File: config.mk
export PLATFORM = ihp-sg13g2
export DESIGN_NAME = if_id_reg
export DESIGN_NICKNAME = d
export VERILOG_FILES = /design/src/rtl/if_id_reg_pkg.sv /design/src/rtl/if_id_reg.sv
export SDC_FILE = /design/constraint.sdc
export NUM_CORES = 1
export LEC_CHECK = 0
export BUFFER_PORTS_ARGS = -buffer_cell sg13g2_buf_2
export CAP_MARGIN = 15
export CORE_ASPECT_RATIO = 1.25
export CORE_UTILIZATION = 50
export DETAILED_ROUTE_END_ITERATION = 8
export GPL_TIMING_DRIVEN = 0
export PLACE_DENSITY = 0.81
export SYNTH_ARGS = -nofsm -noshare
export SYNTH_HDL_FRONTEND = slang
export SYNTH_SLANG_ARGS = --single-unit
File: constraint.sdc
create_clock -name clk -period 1.3 [get_ports clk]
set_input_delay 0.13 -clock clk [delete_from_list [all_inputs] [get_ports clk]]
set_output_delay 0.13 -clock clk [all_outputs]
set_load 0.02 [all_outputs]
File: src/rtl/if_id_reg_pkg.sv
// if_id_reg_pkg: shared clear polarity, NOP encoding and pipeline-register state codes.
// Contents:
//   CLEAR_ENABLE / CLEAR_DISABLE  levels of the jump-control flush request
//   NOP_ENC                       instruction word injected into decode on a flush or bubble
//   state_e                       RUN / HOLD / DRAIN state codes
`ifndef IF_ID_REG_PKG_SV
`define IF_ID_REG_PKG_SV
package if_id_reg_pkg;
    localparam logic        CLEAR_ENABLE  = 1'b1;
    localparam logic        CLEAR_DISABLE = 1'b0;
    localparam logic [31:0] NOP_ENC       = 32'h0000_7000;
    typedef enum logic [1:0] {
        RUN   = 2'd0,
        HOLD  = 2'd1,
        DRAIN = 2'd2
    } state_e;
endpackage
`endif

File: src/rtl/if_id_reg.sv
// if_id_reg: fetch/decode pipeline register with stall hold, flush and wrong-path drain.
// Ports:
//   clk, rst              rising-edge clock, synchronous active-low reset
//   clear                 flush request from jump control (active at CLEAR_ENABLE)
//   stall                 hold request from hazard unit, active-high
//   in_pc/in_inst/in_valid     fetch-stage payload
//   out_pc/out_inst/out_valid  registered decode-stage payload
//   draining              high while wrong-path fetches are being dropped
//   squash_cnt            count of discarded instructions (only with IF_ID_SQUASH_CNT_EN)
// Build option: define IF_ID_SQUASH_CNT_EN to add the saturating squash counter.
module if_id_reg
    import if_id_reg_pkg::*;
#(
    parameter int PC_W    = 16,
    parameter int INST_W  = 16,
    parameter int DRAIN_N = 1
) (
    input  logic              clk,
    input  logic              rst,
    input  logic              clear,
    input  logic              stall,
    input  logic [PC_W-1:0]   in_pc,
    input  logic [INST_W-1:0] in_inst,
    input  logic              in_valid,
    output logic [PC_W-1:0]   out_pc,
    output logic [INST_W-1:0] out_inst,
    output logic              out_valid,
    output logic              draining
`ifdef IF_ID_SQUASH_CNT_EN
   ,output logic [15:0]       squash_cnt
`endif
);
    localparam logic [INST_W-1:0] NOP     = INST_W'(NOP_ENC);
    localparam logic [2:0]        DRAIN_C = 3'(DRAIN_N);

    state_e            state_q, state_d;
    logic [PC_W-1:0]   pc_q, pc_d;
    logic [INST_W-1:0] inst_q, inst_d;
    logic              valid_q, valid_d;
    logic [2:0]        cnt_q, cnt_d;

    always_comb begin
        state_d = state_q;
        pc_d    = pc_q;
        inst_d  = inst_q;
        valid_d = valid_q;
        cnt_d   = cnt_q;
        if (clear == CLEAR_ENABLE) begin
            // flush kills the decode entry but keeps its pc for debug visibility
            valid_d = 1'b0;
            inst_d  = NOP;
            cnt_d   = DRAIN_C;
            state_d = DRAIN;
        end else if (stall) begin
            if (state_q != DRAIN) state_d = HOLD;
        end else if (state_q == DRAIN) begin
            // only real, unstalled fetches count as dropped wrong-path work
            if (in_valid) begin
                cnt_d = cnt_q - 3'd1;
                if (cnt_q == 3'd1) state_d = RUN;
            end
        end else begin
            state_d = RUN;
            pc_d    = in_pc;
            inst_d  = in_valid ? in_inst : NOP;
            valid_d = in_valid;
        end
    end

    always_ff @(posedge clk) begin
        if (!rst) begin
            state_q <= RUN;
            pc_q    <= '0;
            inst_q  <= NOP;
            valid_q <= 1'b0;
            cnt_q   <= 3'd0;
        end else begin
            state_q <= state_d;
            pc_q    <= pc_d;
            inst_q  <= inst_d;
            valid_q <= valid_d;
            cnt_q   <= cnt_d;
        end
    end

    assign out_pc    = pc_q;
    assign out_inst  = inst_q;
    assign out_valid = valid_q;
    assign draining  = (state_q == DRAIN);

`ifdef IF_ID_SQUASH_CNT_EN
    logic [15:0] sq_q, sq_d;
    logic        kill;

    // a flush kills at most the live decode entry; a drain cycle drops one fetch
    assign kill = (clear == CLEAR_ENABLE) ? valid_q
                                          : (!stall && state_q == DRAIN && in_valid);
    assign sq_d = (kill && sq_q != 16'hFFFF) ? sq_q + 16'd1 : sq_q;

    always_ff @(posedge clk) begin
        if (!rst) sq_q <= 16'd0;
        else      sq_q <= sq_d;
    end

    assign squash_cnt = sq_q;
`endif
endmodule

==> reports/summary.json, run 1 <==
{
  "outcome": "finished, final reports clean",
  "slew_headroom_pct": 91.1,
  "n_antenna_cell": 0,
  "fin_area_um2": 4430,
  "critPathSlowestCell": "sg13g2_buf_1",
  "critical-path-max-stage-delay_ns": 0.19,
  "worst-path-buf-inv": 4,
  "yosys_register_bits": 38,
  "drtAntennaViolNets": 0,
  "total_power_mw": 2.39,
  "most_common_cell_after_layout_fill_and_taps_aside": "sg13g2_buf_2",
  "netlist_area_um2": 3300,
  "post-route-period-util_pct": 87.6,
  "critPathMaxFanout": 8,
  "ys_types": 22,
  "grt_pass1_wl_um": 10200,
  "grt-ovfl-total": 0,
  "cts_inserted_buffers": 9,
  "layout_common_cells": "68 x sg13g2_buf_2, 38 x sg13g2_dfrbpq_1, 38 x sg13g2_tiehi",
  "post_dp_cell_area_um2": 4280,
  "dpl.hpwl_um": 5620,
  "route.detailed.wl_per_inst_um": 22.1,
  "vdd.ir_drop.worst_v": 0.0122,
  "synth-warning-count": 1,
  "fillers": 319,
  "ioPinCount": 71,
  "worst_reg2reg_startpoint": "state_q[0]$_SDFFE_PP0P_",
  "clkLatencyLatePin_ns": 0.22,
  "reg2reg_slack_ns": 0.21,
  "fp.dieH_um": 126,
  "avg_cell_area_syn_um2": 18.4,
  "ff2ff_path_depth": 6,
  "worst_hold_path_type": "input pin to flop",
  "leakage_nw": 136,
  "area_share_of_and_or_nand_nor_cells_after_synthesis_pct": 19.1,
  "remaining_drc_errors": 0,
  "powerDensity_nw_per_um2": 539,
  "cp.required_ns": 1.17,
  "finalSetupViolCount": 0,
  "timing_worst_setup_path_type": "flop to output port",
  "port_buffers": 68,
  "seqCellArea_um2": 1860,
  "drt_first_iter_violations": 88,
  "finalCriticalPeriod_ns": 1.14,
  "floorplan.tapcells": 0,
  "hp-start": "in_inst[4]",
  "ctsHoldBuffers": 0,
  "metal4RoutedLength_um": 34,
  "multi_input_comb_area_um2": 1280,
  "numClockSinks": 38,
  "clock_tree_from_tritoncts": "built",
  "finalHoldViolCount": 0,
  "wl_metal3_um": 2890,
  "rr_endpoint": "out_pc[14]$_SDFFE_PN0P_",
  "grt_start_max_net_pins": 9,
  "synth_seq_area_share_pct": 56.4,
  "report.final.slew_viol_count": 0,
  "timing_worst_slew_pin_value_ns": 0.223,
  "endpoint_of_the_worst_hold_timing_path": "out_inst[4]$_SDFFE_PP0P_",
  "detailroute.via_count": 1545,
  "timing.critical_path.mode_cell": "sg13g2_buf_1",
  "fanout_violations": 0,
  "synthCells": 179,
  "fmax_ghz": 0.878,
  "rsz_0062_raised_after_global_routing": "no",
  "crit_arrival_ns": 1.01,
  "hold-path-cell-count": 3,
  "synth_compound_area_share_pct": 9.90,
  "clk_root_buffer_cell": "sg13g2_buf_4",
  "design.final.nets": 346,
  "placement_rows": 23,
  "routedLengthmetal2_um": 3910,
  "cts-root-to-sink-buffers": 2,
  "firstDrtPassIters": 4,
  "grt_pass1_vias": 1579,
  "setup.worst_path.start_class": "flop",
  "gp_congestion": 0.524,
  "synth_xor_area_share_pct": 0,
  "die_w_um": 108,
  "cts_max_level": 3,
  "track_usage_pct": 7.05,
  "drv_cap": 0,
  "layout-drive-gt1-share_pct": 26.9,
  "syn2layout_area_growth_pct": 34.2,
  "via_per_inst": 5.00,
  "die-area_um2": 13500,
  "totalWireLength_um": 6840,
  "worst-path-stages": 5,
  "timing.critical_path.max_delay_family": "buffers and inverters",
  "finalClockSkew_ns": 0.00372,
  "start_util_pct": 52.7,
  "antenna_found_initial": 0,
  "clk_pin_slew_ns": 0.04,
  "main_combinational_cell_family_by_area_after_synthesis": "simple AND/OR/NAND/NOR gates",
  "worstSetupEndpointType": "output port",
  "synth.mux.area_fraction_pct": 9.90,
  "placeableCoreArea_um2": 6260,
  "worstPathCellList": "nand2b_2 -> inv_2 -> buf_1 -> buf_1 -> buf_2"
}
worst reg2reg max path, stage delays in order (launching register included):
cell and delay [ns]:
sg13g2_dfrbpq_1 0.17, sg13g2_nand2b_2 0.09, sg13g2_inv_2 0.05, sg13g2_nor3_2 0.14
sg13g2_buf_8 0.12, sg13g2_buf_1 0.20, sg13g2_mux2_1 0.21
routing by layer:
layer / vias to the layer above / global-route usage [%] / share of wire, %
Metal4: 0 / 0 / 0.50
Metal2: 668 / 19.1 / 57
Metal3: 11 / 9.96 / 42
Metal1: 866 / - / -
Metal5: - / 0 / 0
synth_stat cells:
master	count	share of area, %
sg13g2_inv_2	1	0.22
sg13g2_or2_1	1	0.27
sg13g2_nor2_1	2	0.44
sg13g2_buf_1	12	2.6
sg13g2_nor3_1	6	1.6
sg13g2_nand2b_1	2	0.55
sg13g2_inv_1	3	0.49
sg13g2_and2_1	34	9.3
sg13g2_nand2b_2	1	0.44
sg13g2_buf_8	1	0.71
sg13g2_tiehi	1	0.22
sg13g2_nand2_1	3	0.66
sg13g2_nor3_2	1	0.49
sg13g2_mux2_1	18	9.9
sg13g2_buf_4	1	0.44
sg13g2_nor4_1	3	0.99
sg13g2_nor2b_1	1	0.27
sg13g2_o21ai_1	18	4.9
sg13g2_nor2b_2	1	0.38
sg13g2_dfrbpq_1	38	56
sg13g2_a21oi_1	18	4.9
sg13g2_nand3_1	13	3.6
report_power, final:
group	total [mW]	switching (mW)	internal [mW]
clock network	0.514	0.256	0.258
logic	0.244	0.134	0.110
registers	1.63	0.0123	1.61
registers in the layout, indices dropped and copies added, names as in the netlist:
| name | count |
|---|---|
| out_pc | 16 |
| state_q | 2 |
| out_inst | 16 |
| cnt_q | 3 |
| out_valid | 1 |
stage by stage:
| step | cells | hold slack, ns | worst slack (ns) | TNS [ns] | utilization (%) |
|---|---|---|---|---|---|
| 6_report | 309 | 0.0784 | 0.162 | 0 | 70.8 |
| 5_1_grt | 309 | 0.0522 | 0.0805 | 0 | 70.8 |
| 4_1_cts | 309 | 0.0704 | 0.159 | 0 | 70.8 |
| 3_5_place_dp | 297 | 0.296 | -0.0853 | -0.666 | 68.4 |
| 3_3_place_gp | 284 | 0.294 | 0.235 | 0 | 66.9 |
| 2_1_floorplan | 216 | 0.226 | 0.367 | 0 | - |
timing repair:
| action | 4_1_cts | 5_1_grt |
|---|---|---|
| gates resized for setup | 0 | 0 |
| endpoints found under the setup margin | 8 | 0 |
| setup buffers | 1 | 0 |
worst max path at each step:
stage,startpoint,end,slack (ns)
after floorplan,state_q[0]$_SDFFE_PP0P_,out_pc[0]$_SDFFE_PN0P_,0.37
after global placement,state_q[0]$_SDFFE_PP0P_,out_pc[3]$_SDFFE_PN0P_,0.24
after detailed placement,stall,out_pc[14]$_SDFFE_PN0P_,-0.09
after CTS,state_q[0]$_SDFFE_PP0P_,draining,0.16
after global routing,state_q[0]$_SDFFE_PP0P_,draining,0.08
final,state_q[0]$_SDFFE_PP0P_,draining,0.16
cell families after synthesis:
logic type             after synthesis
DFF                                 38
other                                1
AOI/OAI and AO/OA                   36
muxes                               18
and+or+nand+nor                     68
buffers and inverters               18
area by class of cell:
cell class,instances,area share (%)
Sequential cell,38,42.0
Multi-Input combinational cell,122,29.0
Timing Repair Buffer,82,16.2
Tie cell,38,6.23
Clock buffer,9,2.95
Buffer,14,2.83
Inverter,4,0.533
Clock inverter,2,0.246
No activity file was read; power rests on OpenSTA's default activity.
==> inputs of run 2 (changes only) <==
- CORE_ASPECT_RATIO: 1.25 -> 1.2
==> run 2 against run 1 <==
Core utilization fell by 1.4 points. First-iteration DRC count fell by 33%. Clock power barely moved.
==> reports/summary.json, run 2 (synthesis gave the netlist of run 1 again) <==
{
  "outcome": "finished, final reports clean",
  "syn2layout_area_growth": {"value": 34.2, "unit": "%", "change": "unchanged"},
  "die_w": {"value": 109, "unit": "µm", "change": "+1.4%"},
  "leakage": {"value": 147, "unit": "nW", "change": "+8.1%"},
  "grt-ovfl-total": {"value": 0, "change": "unchanged"},
  "critPathSlowestCell": "sg13g2_buf_1",
  "totalWireLength": {"value": 6720, "unit": "µm", "change": "-1.7%"},
  "clock_tree_from_tritoncts": "built",
  "setup-tns-final": {"value": 0, "unit": "ns", "change": "unchanged"},
  "most_common_cell_after_layout_fill_and_taps_aside": "sg13g2_buf_2",
  "cts_max_level": {"value": 3, "change": "unchanged"},
  "report.final.slew_viol_count": {"value": 0, "change": "unchanged"},
  "crit_arrival": {"value": 1.25, "unit": "ns", "change": "+0.24 ns"},
  "critPathMaxFanout": {"value": 8, "change": "unchanged"},
  "floorplan.tapcells": {"value": 0, "change": "unchanged"},
  "track_usage": {"value": 7.32, "unit": "%", "change": "+0.27 points"},
  "cts_setup_buffers": {"value": 1, "change": "unchanged"},
  "layout_common_cells": "68 x sg13g2_buf_2, 38 x sg13g2_dfrbpq_1, 38 x sg13g2_tiehi",
  "firstDrtPassIters": {"value": 4, "change": "unchanged"},
  "slew_headroom": {"value": 90.1, "unit": "%", "change": "-1.0 points"},
  "finalCriticalPeriod": {"value": 1.14, "unit": "ns", "change": "+0.00395 ns"},
  "worstPathCellList": "nand2b_2 -> inv_2 -> nor3_2 -> buf_8 -> buf_1 -> mux2_1",
  "worst-path-buf-inv": {"value": 3, "change": "-1"},
  "placement_rows": {"value": 23, "change": "unchanged"},
  "finalClockSkew": {"value": 0.00402, "unit": "ns", "change": "+0.000298 ns"},
  "post-route-period-util": {"value": 87.9, "unit": "%", "change": "+0.30 points"},
  "fanout_violations": {"value": 0, "change": "unchanged"},
  "hp-start": "in_inst[9]",
  "finalHoldViolCount": {"value": 0, "change": "unchanged"},
  "timing.critical_path.max_delay_family": "buffers and inverters",
  "worst-path-stages": {"value": 6, "change": "+1"},
  "rsz_0062_raised_after_global_routing": "no",
  "ioPinCount": {"value": 71, "change": "unchanged"},
  "drt_first_iter_violations": {"value": 59, "change": "-33%"},
  "cts-root-to-sink-buffers": {"value": 2, "change": "unchanged"},
  "endpoint_of_the_worst_hold_timing_path": "out_inst[9]$_SDFFE_PP0P_",
  "finalSetupViolCount": {"value": 0, "change": "unchanged"},
  "drtAntennaViolNets": {"value": 0, "change": "unchanged"},
  "crit_start": "state_q[0]$_SDFFE_PP0P_",
  "drv_cap": {"value": 0, "change": "unchanged"},
  "via_per_inst": {"value": 4.92, "change": "-1.7%"},
  "powerDensity": {"value": 538, "unit": "nW/µm²", "change": "-0.16%"},
  "route.detailed.wl_per_inst": {"value": 21.8, "unit": "µm", "change": "-1.7%"},
  "layout-drive-gt1-share": {"value": 26.9, "unit": "%", "change": "unchanged"},
  "rr_endpoint": "out_pc[14]$_SDFFE_PN0P_",
  "port_buffers": {"value": 68, "change": "unchanged"},
  "grt_pass1_vias": {"value": 1652, "change": "+4.6%"},
  "fp.dieH": {"value": 124, "unit": "µm", "change": "-1.5%"},
  "grt_pass1_wl": {"value": 10700, "unit": "µm", "change": "+4.9%"},
  "detailroute.via_count": {"value": 1519, "change": "-1.7%"},
  "clkLatencyLatePin": {"value": 0.22, "unit": "ns", "change": "about the same"},
  "cts_inserted_buffers": {"value": 9, "change": "unchanged"},
  "grt_start_max_net_pins": {"value": 9, "change": "unchanged"},
  "cts.repair.resized": {"value": 0, "change": "unchanged"},
  "start_util": {"value": 51.7, "unit": "%", "change": "-1.0 points"},
  "timing_worst_setup_path_type": "flop to flop",
  "design.final.nets": {"value": 346, "change": "unchanged"},
  "clk_root_buffer_cell": "sg13g2_buf_4",
  "finalHoldWorstSlack": {"value": 0.0779, "unit": "ns", "change": "-0.000424 ns"},
  "worst_hold_path_type": "input pin to flop",
  "n_antenna_cell": {"value": 0, "change": "unchanged"},
  "dpl.hpwl": {"value": 5450, "unit": "µm", "change": "-3.0%"},
  "ctsHoldBuffers": {"value": 0, "change": "unchanged"},
  "remaining_drc_errors": {"value": 0, "change": "unchanged"},
  "worst_reg2reg_startpoint": "state_q[0]$_SDFFE_PP0P_",
  "fillers": {"value": 314, "change": "-1.6%"},
  "vdd.ir_drop.worst": {"value": 0.00529, "unit": "V", "change": "-56%"},
  "ff2ff_path_depth": {"value": 6, "change": "unchanged"},
  "placeableCoreArea": {"value": 6380, "unit": "µm²", "change": "+2.0%"},
  "setup.worst_path.start_class": "flop",
  "reg2reg_slack": {"value": 0.16, "unit": "ns", "change": "-0.05 ns"},
  "gp_congestion": {"value": 0.512, "change": "-2.4%"},
  "worstSetupEndpointType": "flop",
  "clk_pin_slew": {"value": 0.04, "unit": "ns", "change": "about the same"},
  "antenna_found_initial": {"value": 0, "change": "unchanged"},
  "critical-path-max-stage-delay": {"value": 0.21, "unit": "ns", "change": "+0.02 ns"},
  "timing_worst_slew_pin_value": {"value": 0.249, "unit": "ns", "change": "+0.0263 ns"},
  "numClockSinks": {"value": 38, "change": "unchanged"},
  "die-area": {"value": 13500, "unit": "µm²", "change": "about the same"},
  "cp.required": {"value": 1.41, "unit": "ns", "change": "+0.24 ns"},
  "fmax": {"value": 0.875, "unit": "GHz", "change": "-0.35%"},
  "hold-path-cell-count": {"value": 3, "change": "unchanged"}
}
run 2: cell counts in the layout (fill, tap and decap cells not counted):
Identical to the previous run, type by type.
run 2: final cells by class:
type | instances | area [µm²] | area share (%)
Buffer | 14 | 125 | 2.83
Clock buffer | 9 | 131 | 2.95
Clock inverter | 2 | 10.9 | 0.246
Inverter | 4 | 23.6 | 0.533
Multi-Input combinational cell | 122 | 1280 | 29.0
Sequential cell | 38 | 1860 | 42.0
Tie cell | 38 | 276 | 6.23
Timing Repair Buffer | 82 | 719 | 16.2
run 2: metal layers:
metal,wire length (µm),global-route usage (%),vias up
Metal3,2770,10.3,13
Metal5,0,0,-
Metal2,3870,20.3,643
Metal1,-,-,863
Metal4,81,0,0
run 2: worst max-delay path by stage:
stage | endpoint | slack, ns
floorplan | out_pc[0]$_SDFFE_PN0P_ | 0.37
global placement | out_pc[1]$_SDFFE_PN0P_ | 0.23
detailed placement | out_pc[14]$_SDFFE_PN0P_ | -0.13
CTS | out_pc[14]$_SDFFE_PN0P_ | 0.16
global route | out_pc[14]$_SDFFE_PN0P_ | 0.09
finish | out_pc[14]$_SDFFE_PN0P_ | 0.16
run 2: through the flow:
step                power (mW)  cell area, µm²  std cells  setup slack (ns)  util, %
floorplan                 1.78            3570        216             0.367        -
CTS                       2.40            4430        309             0.156     69.4
global placement          1.87            4190        284             0.230     65.6
detailed placement        1.89            4280        297            -0.127     67.0
global route              2.47            4430        309            0.0944     69.4
finish                    2.38            4430        309             0.158     69.4
run 2: report_power, final:
part	switching, mW	internal, mW	total (mW)
sequential	0.0119	1.62	1.63
clock	0.254	0.258	0.512
combinational	0.133	0.110	0.243
total	0.399	1.98	2.38
run 2: worst min-delay path, delay by kind of cell:
kind | cells | cell delay, ns
buf+inv | 1 | 0.06
compound gates | 1 | 0.05
simple gates | 1 | 0.03
==> inputs of run 3 (changes only) <==
- ABC_AREA: default -> 1
==> run 3 against run 2 <==
Global-route usage is 0.32 points lower. Count of clock-buffer cells in the layout unchanged. Critical path depth increased by 2. Sequential share of layout area up 1.7 points. Wire length shrank 3.6%. Synthesized cell count grew 3.4%. Clock skew shrank 0.0014 ns. Final cell count grew 0.97%. Total power rose by 0.22%. Combinational power shrank 4%. Largest cell class unchanged. Highest routed layer unchanged.
==> reports/summary.json, run 3 <==
{
  "n_antenna_cell": {"value": 0, "change": "unchanged"},
  "ys_top_cells_by_count": "38 x sg13g2_dfrbpq_1, 38 x sg13g2_nand2_1, 27 x sg13g2_nor2_1, 22 x sg13g2_nor3_1, 17 x sg13g2_a21oi_1",
  "multi_input_comb_area": {"value": 1100, "unit": "µm²", "change": "-14%"},
  "grt-ovfl-total": {"value": 0, "change": "unchanged"},
  "finalHoldViolCount": {"value": 0, "change": "unchanged"},
  "via_per_inst": {"value": 4.92, "change": "+0.15%"},
  "cts.repair.resized": {"value": 0, "change": "unchanged"},
  "critPathMaxFanout": {"value": 8, "change": "unchanged"},
  "clk_root_buffer_cell": "sg13g2_buf_4",
  "fmax": {"value": 0.936, "unit": "GHz", "change": "+7.0%"},
  "totalWireLength": {"value": 6480, "unit": "µm", "change": "-3.6%"},
  "start_util": {"value": 52.6, "unit": "%", "change": "+0.95 points"},
  "cp.required": {"value": 1.39, "unit": "ns", "change": "-0.02 ns"},
  "ff2ff_path_depth": {"value": 8, "change": "+2"},
  "dpl.hpwl": {"value": 5330, "unit": "µm", "change": "-2.3%"},
  "layout-drive-gt1-share": {"value": 31.4, "unit": "%", "change": "+4.5 points"},
  "ys_types": {"value": 18, "change": "-18%"},
  "remaining_drc_errors": {"value": 0, "change": "unchanged"},
  "seqCellArea": {"value": 1860, "unit": "µm²", "change": "unchanged"},
  "vdd.ir_drop.worst": {"value": 0.0111, "unit": "V", "change": "+110%"},
  "die-area": {"value": 13100, "unit": "µm²", "change": "-3.2%"},
  "worst_hold_path_type": "input pin to flop",
  "most_common_cell_after_layout_fill_and_taps_aside": "sg13g2_buf_2",
  "ctsHoldBuffers": {"value": 0, "change": "unchanged"},
  "fanout_violations": {"value": 0, "change": "unchanged"},
  "clk_pin_slew": {"value": 0.04, "unit": "ns", "change": "about the same"},
  "synth_seq_area_share": {"value": 59.1, "unit": "%", "change": "+2.7 points"},
  "postSynth.topFlopCell": "sg13g2_dfrbpq_1",
  "worstSetupEndpointType": "flop",
  "leakage": {"value": 132, "unit": "nW", "change": "-10%"},
  "powerDensity": {"value": 560, "unit": "nW/µm²", "change": "+4.2%"},
  "yosys_register_bits": {"value": 38, "change": "unchanged"},
  "setup.worst_path.start_class": "flop",
  "placeableCoreArea": {"value": 5990, "unit": "µm²", "change": "-6.2%"},
  "synthDominantAreaCellType": "sg13g2_dfrbpq_1",
  "cts-root-to-sink-buffers": {"value": 2, "change": "unchanged"},
  "numClockSinks": {"value": 38, "change": "unchanged"},
  "design.final.nets": {"value": 349, "change": "+0.87%"},
  "ioPinCount": {"value": 71, "change": "unchanged"},
  "fillers": {"value": 283, "change": "-9.9%"},
  "synthCells": {"value": 185, "change": "+3.4%"},
  "outcome": "finished, final reports clean",
  "grt_pass1_vias": {"value": 1540, "change": "-6.8%"},
  "track_usage": {"value": 7.00, "unit": "%", "change": "-0.32 points"},
  "timing_worst_slew_pin_value": {"value": 0.240, "unit": "ns", "change": "-0.00843 ns"},
  "route.detailed.wl_per_inst": {"value": 20.8, "unit": "µm", "change": "-4.5%"},
  "grt_pass1_wl": {"value": 9550, "unit": "µm", "change": "-11%"},
  "netlist.area_leader.share": {"value": 59.1, "unit": "%", "change": "+2.7 points"},
  "report.final.slew_viol_count": {"value": 0, "change": "unchanged"},
  "netlist_area": {"value": 3150, "unit": "µm²", "change": "-4.5%"},
  "slew_headroom": {"value": 90.4, "unit": "%", "change": "+0.34 points"},
  "rsz_0062_raised_after_global_routing": "no",
  "avg_cell_area_syn": {"value": 17.0, "unit": "µm²", "change": "-7.6%"},
  "drv_cap": {"value": 0, "change": "unchanged"},
  "hp-start": "rst",
  "drtAntennaViolNets": {"value": 0, "change": "unchanged"},
  "cts_max_level": {"value": 3, "change": "unchanged"},
  "detailroute.via_count": {"value": 1536, "change": "+1.1%"},
  "clock_tree_from_tritoncts": "built",
  "synthTopCellsByArea": "sg13g2_dfrbpq_1 59%, sg13g2_nand2_1 8.8%, sg13g2_nor3_1 6.3%",
  "cts_inserted_buffers": {"value": 9, "change": "unchanged"},
  "placement_rows": {"value": 22, "change": "-4.3%"},
  "syn2layout_area_growth_pct": 35.2,
  "antenna_found_initial": {"value": 0, "change": "unchanged"},
  "reg2reg_slack": {"value": 0.23, "unit": "ns", "change": "+0.07 ns"},
  "clkLatencyLatePin": {"value": 0.22, "unit": "ns", "change": "about the same"},
  "layout_common_cells": "69 x sg13g2_buf_2, 38 x sg13g2_nand2_1, 38 x sg13g2_dfrbpq_1, 38 x sg13g2_tiehi, 27 x sg13g2_nor2_1",
  "finalClockSkew": {"value": 0.00263, "unit": "ns", "change": "-0.00139 ns"},
  "timing_worst_setup_path_type": "flop to flop",
  "finalCriticalPeriod": {"value": 1.07, "unit": "ns", "change": "-0.0745 ns"},
  "synth-warning-count": {"value": 1, "change": "unchanged"},
  "crit_start": "state_q[0]$_SDFFE_PP0P_",
  "setup-tns-final": {"value": 0, "unit": "ns", "change": "unchanged"},
  "post-route-period-util": {"value": 82.2, "unit": "%", "change": "-5.7 points"},
  "gp_congestion": {"value": 0.527, "change": "+3.0%"},
  "firstDrtPassIters": {"value": 4, "change": "unchanged"},
  "drt_first_iter_violations": {"value": 62, "change": "+5.1%"},
  "floorplan.tapcells": {"value": 0, "change": "unchanged"},
  "cts_setup_buffers": {"value": 0, "change": "-1"},
  "finalSetupViolCount": {"value": 0, "change": "unchanged"},
  "finish.utilization": {"value": 71.2, "unit": "%", "change": "+1.8 points"},
  "crit_arrival": {"value": 1.16, "unit": "ns", "change": "-0.09 ns"},
  "port_buffers": {"value": 69, "change": "+1.5%"},
  "grt_start_max_net_pins": {"value": 9, "change": "unchanged"},
  "hold-path-cell-count": {"value": 2, "change": "-1"},
  "die_w": {"value": 107, "unit": "µm", "change": "-1.5%"},
  "fp.dieH": {"value": 122, "unit": "µm", "change": "-1.6%"},
  "worst_reg2reg_startpoint": "state_q[0]$_SDFFE_PP0P_"
}
[run 3: changes by cell type after synthesis, moves of 9 or more]
cell / previous run / this run
sg13g2_nand2_1: 3 / 38
sg13g2_and2_1: 34 / 0
sg13g2_nor2_1: 2 / 27
sg13g2_mux2_1: 18 / 0
sg13g2_nor3_1: 6 / 22
sg13g2_o21ai_1: 18 / 3
sg13g2_nand3_1: 13 / 2
sg13g2_nor3_2: 1 / 10
[run 3: metal layers]
| layer | vias up | global-route usage [%] | share of wire, % | wire, µm |
|---|---|---|---|---|
| Metal1 | 847 | - | - | - |
| Metal2 | 673 | 18.7 | 55 | 3590 |
| Metal3 | 16 | 10.3 | 44 | 2830 |
| Metal4 | 0 | 0 | 1.0 | 68 |
| Metal5 | - | 0 | 0 | 0 |
[run 3: kinds of logic after synthesis]
family | share of synthesized area [%]
AND/OR/NAND/NOR | 28.7
flip-flops | 59.1
buffers and inverters | 5.81
AO/OA/AOI/OAI | 5.76
XOR/XNOR | 0.461
other | 0.230
[run 3: worst max-delay path: stages, from the launching register on]
cell and delay [ns]:
sg13g2_dfrbpq_1 0.18, sg13g2_inv_1 0.03, sg13g2_nand2_1 0.05, sg13g2_nand2_2 0.09
sg13g2_nor2_2 0.16, sg13g2_buf_8 0.12, sg13g2_buf_1 0.15, sg13g2_nor2_1 0.07
sg13g2_nor3_2 0.07
[run 3: layout make-up]
type                       count  area share, %
buffer                         9           2.64
clock buffer                   9           3.07
clock inverter                 2          0.256
inverter                      12           1.66
multi-input combinational    125           25.8
sequential                    38           43.7
tie                           38           6.47
timing repair buffer          79           16.4
[run 3: per-stage QoR]
stage                     hold WS, ns  power, mW  cells  worst slack, ns  instance area [µm²]
after floorplan                 0.216       1.78    222            0.486                 3420
after global placement          0.289       1.87    291            0.374                 4050
after detailed placement        0.297       1.89    301           0.0934                 4120
after CTS                      0.0643       2.40    312            0.221                 4260
after global routing           0.0442       2.48    312            0.130                 4260
final                          0.0698       2.39    312            0.232                 4260
[run 3: worst paths after layout]
check | end
hold / removal | cnt_q[0]$_SDFFE_PN0P_
setup reg to reg | out_pc[6]$_SDFFE_PN0P_
hold reg to reg | out_inst[8]$_SDFFE_PP0P_
setup / recovery | out_pc[6]$_SDFFE_PN0P_
[run 3: power breakdown]
part,switching [mW],total [mW],internal [mW]
sequential,0.0150,1.64,1.62
combinational,0.138,0.233,0.0949
clock,0.258,0.516,0.258
total,0.411,2.39,1.98
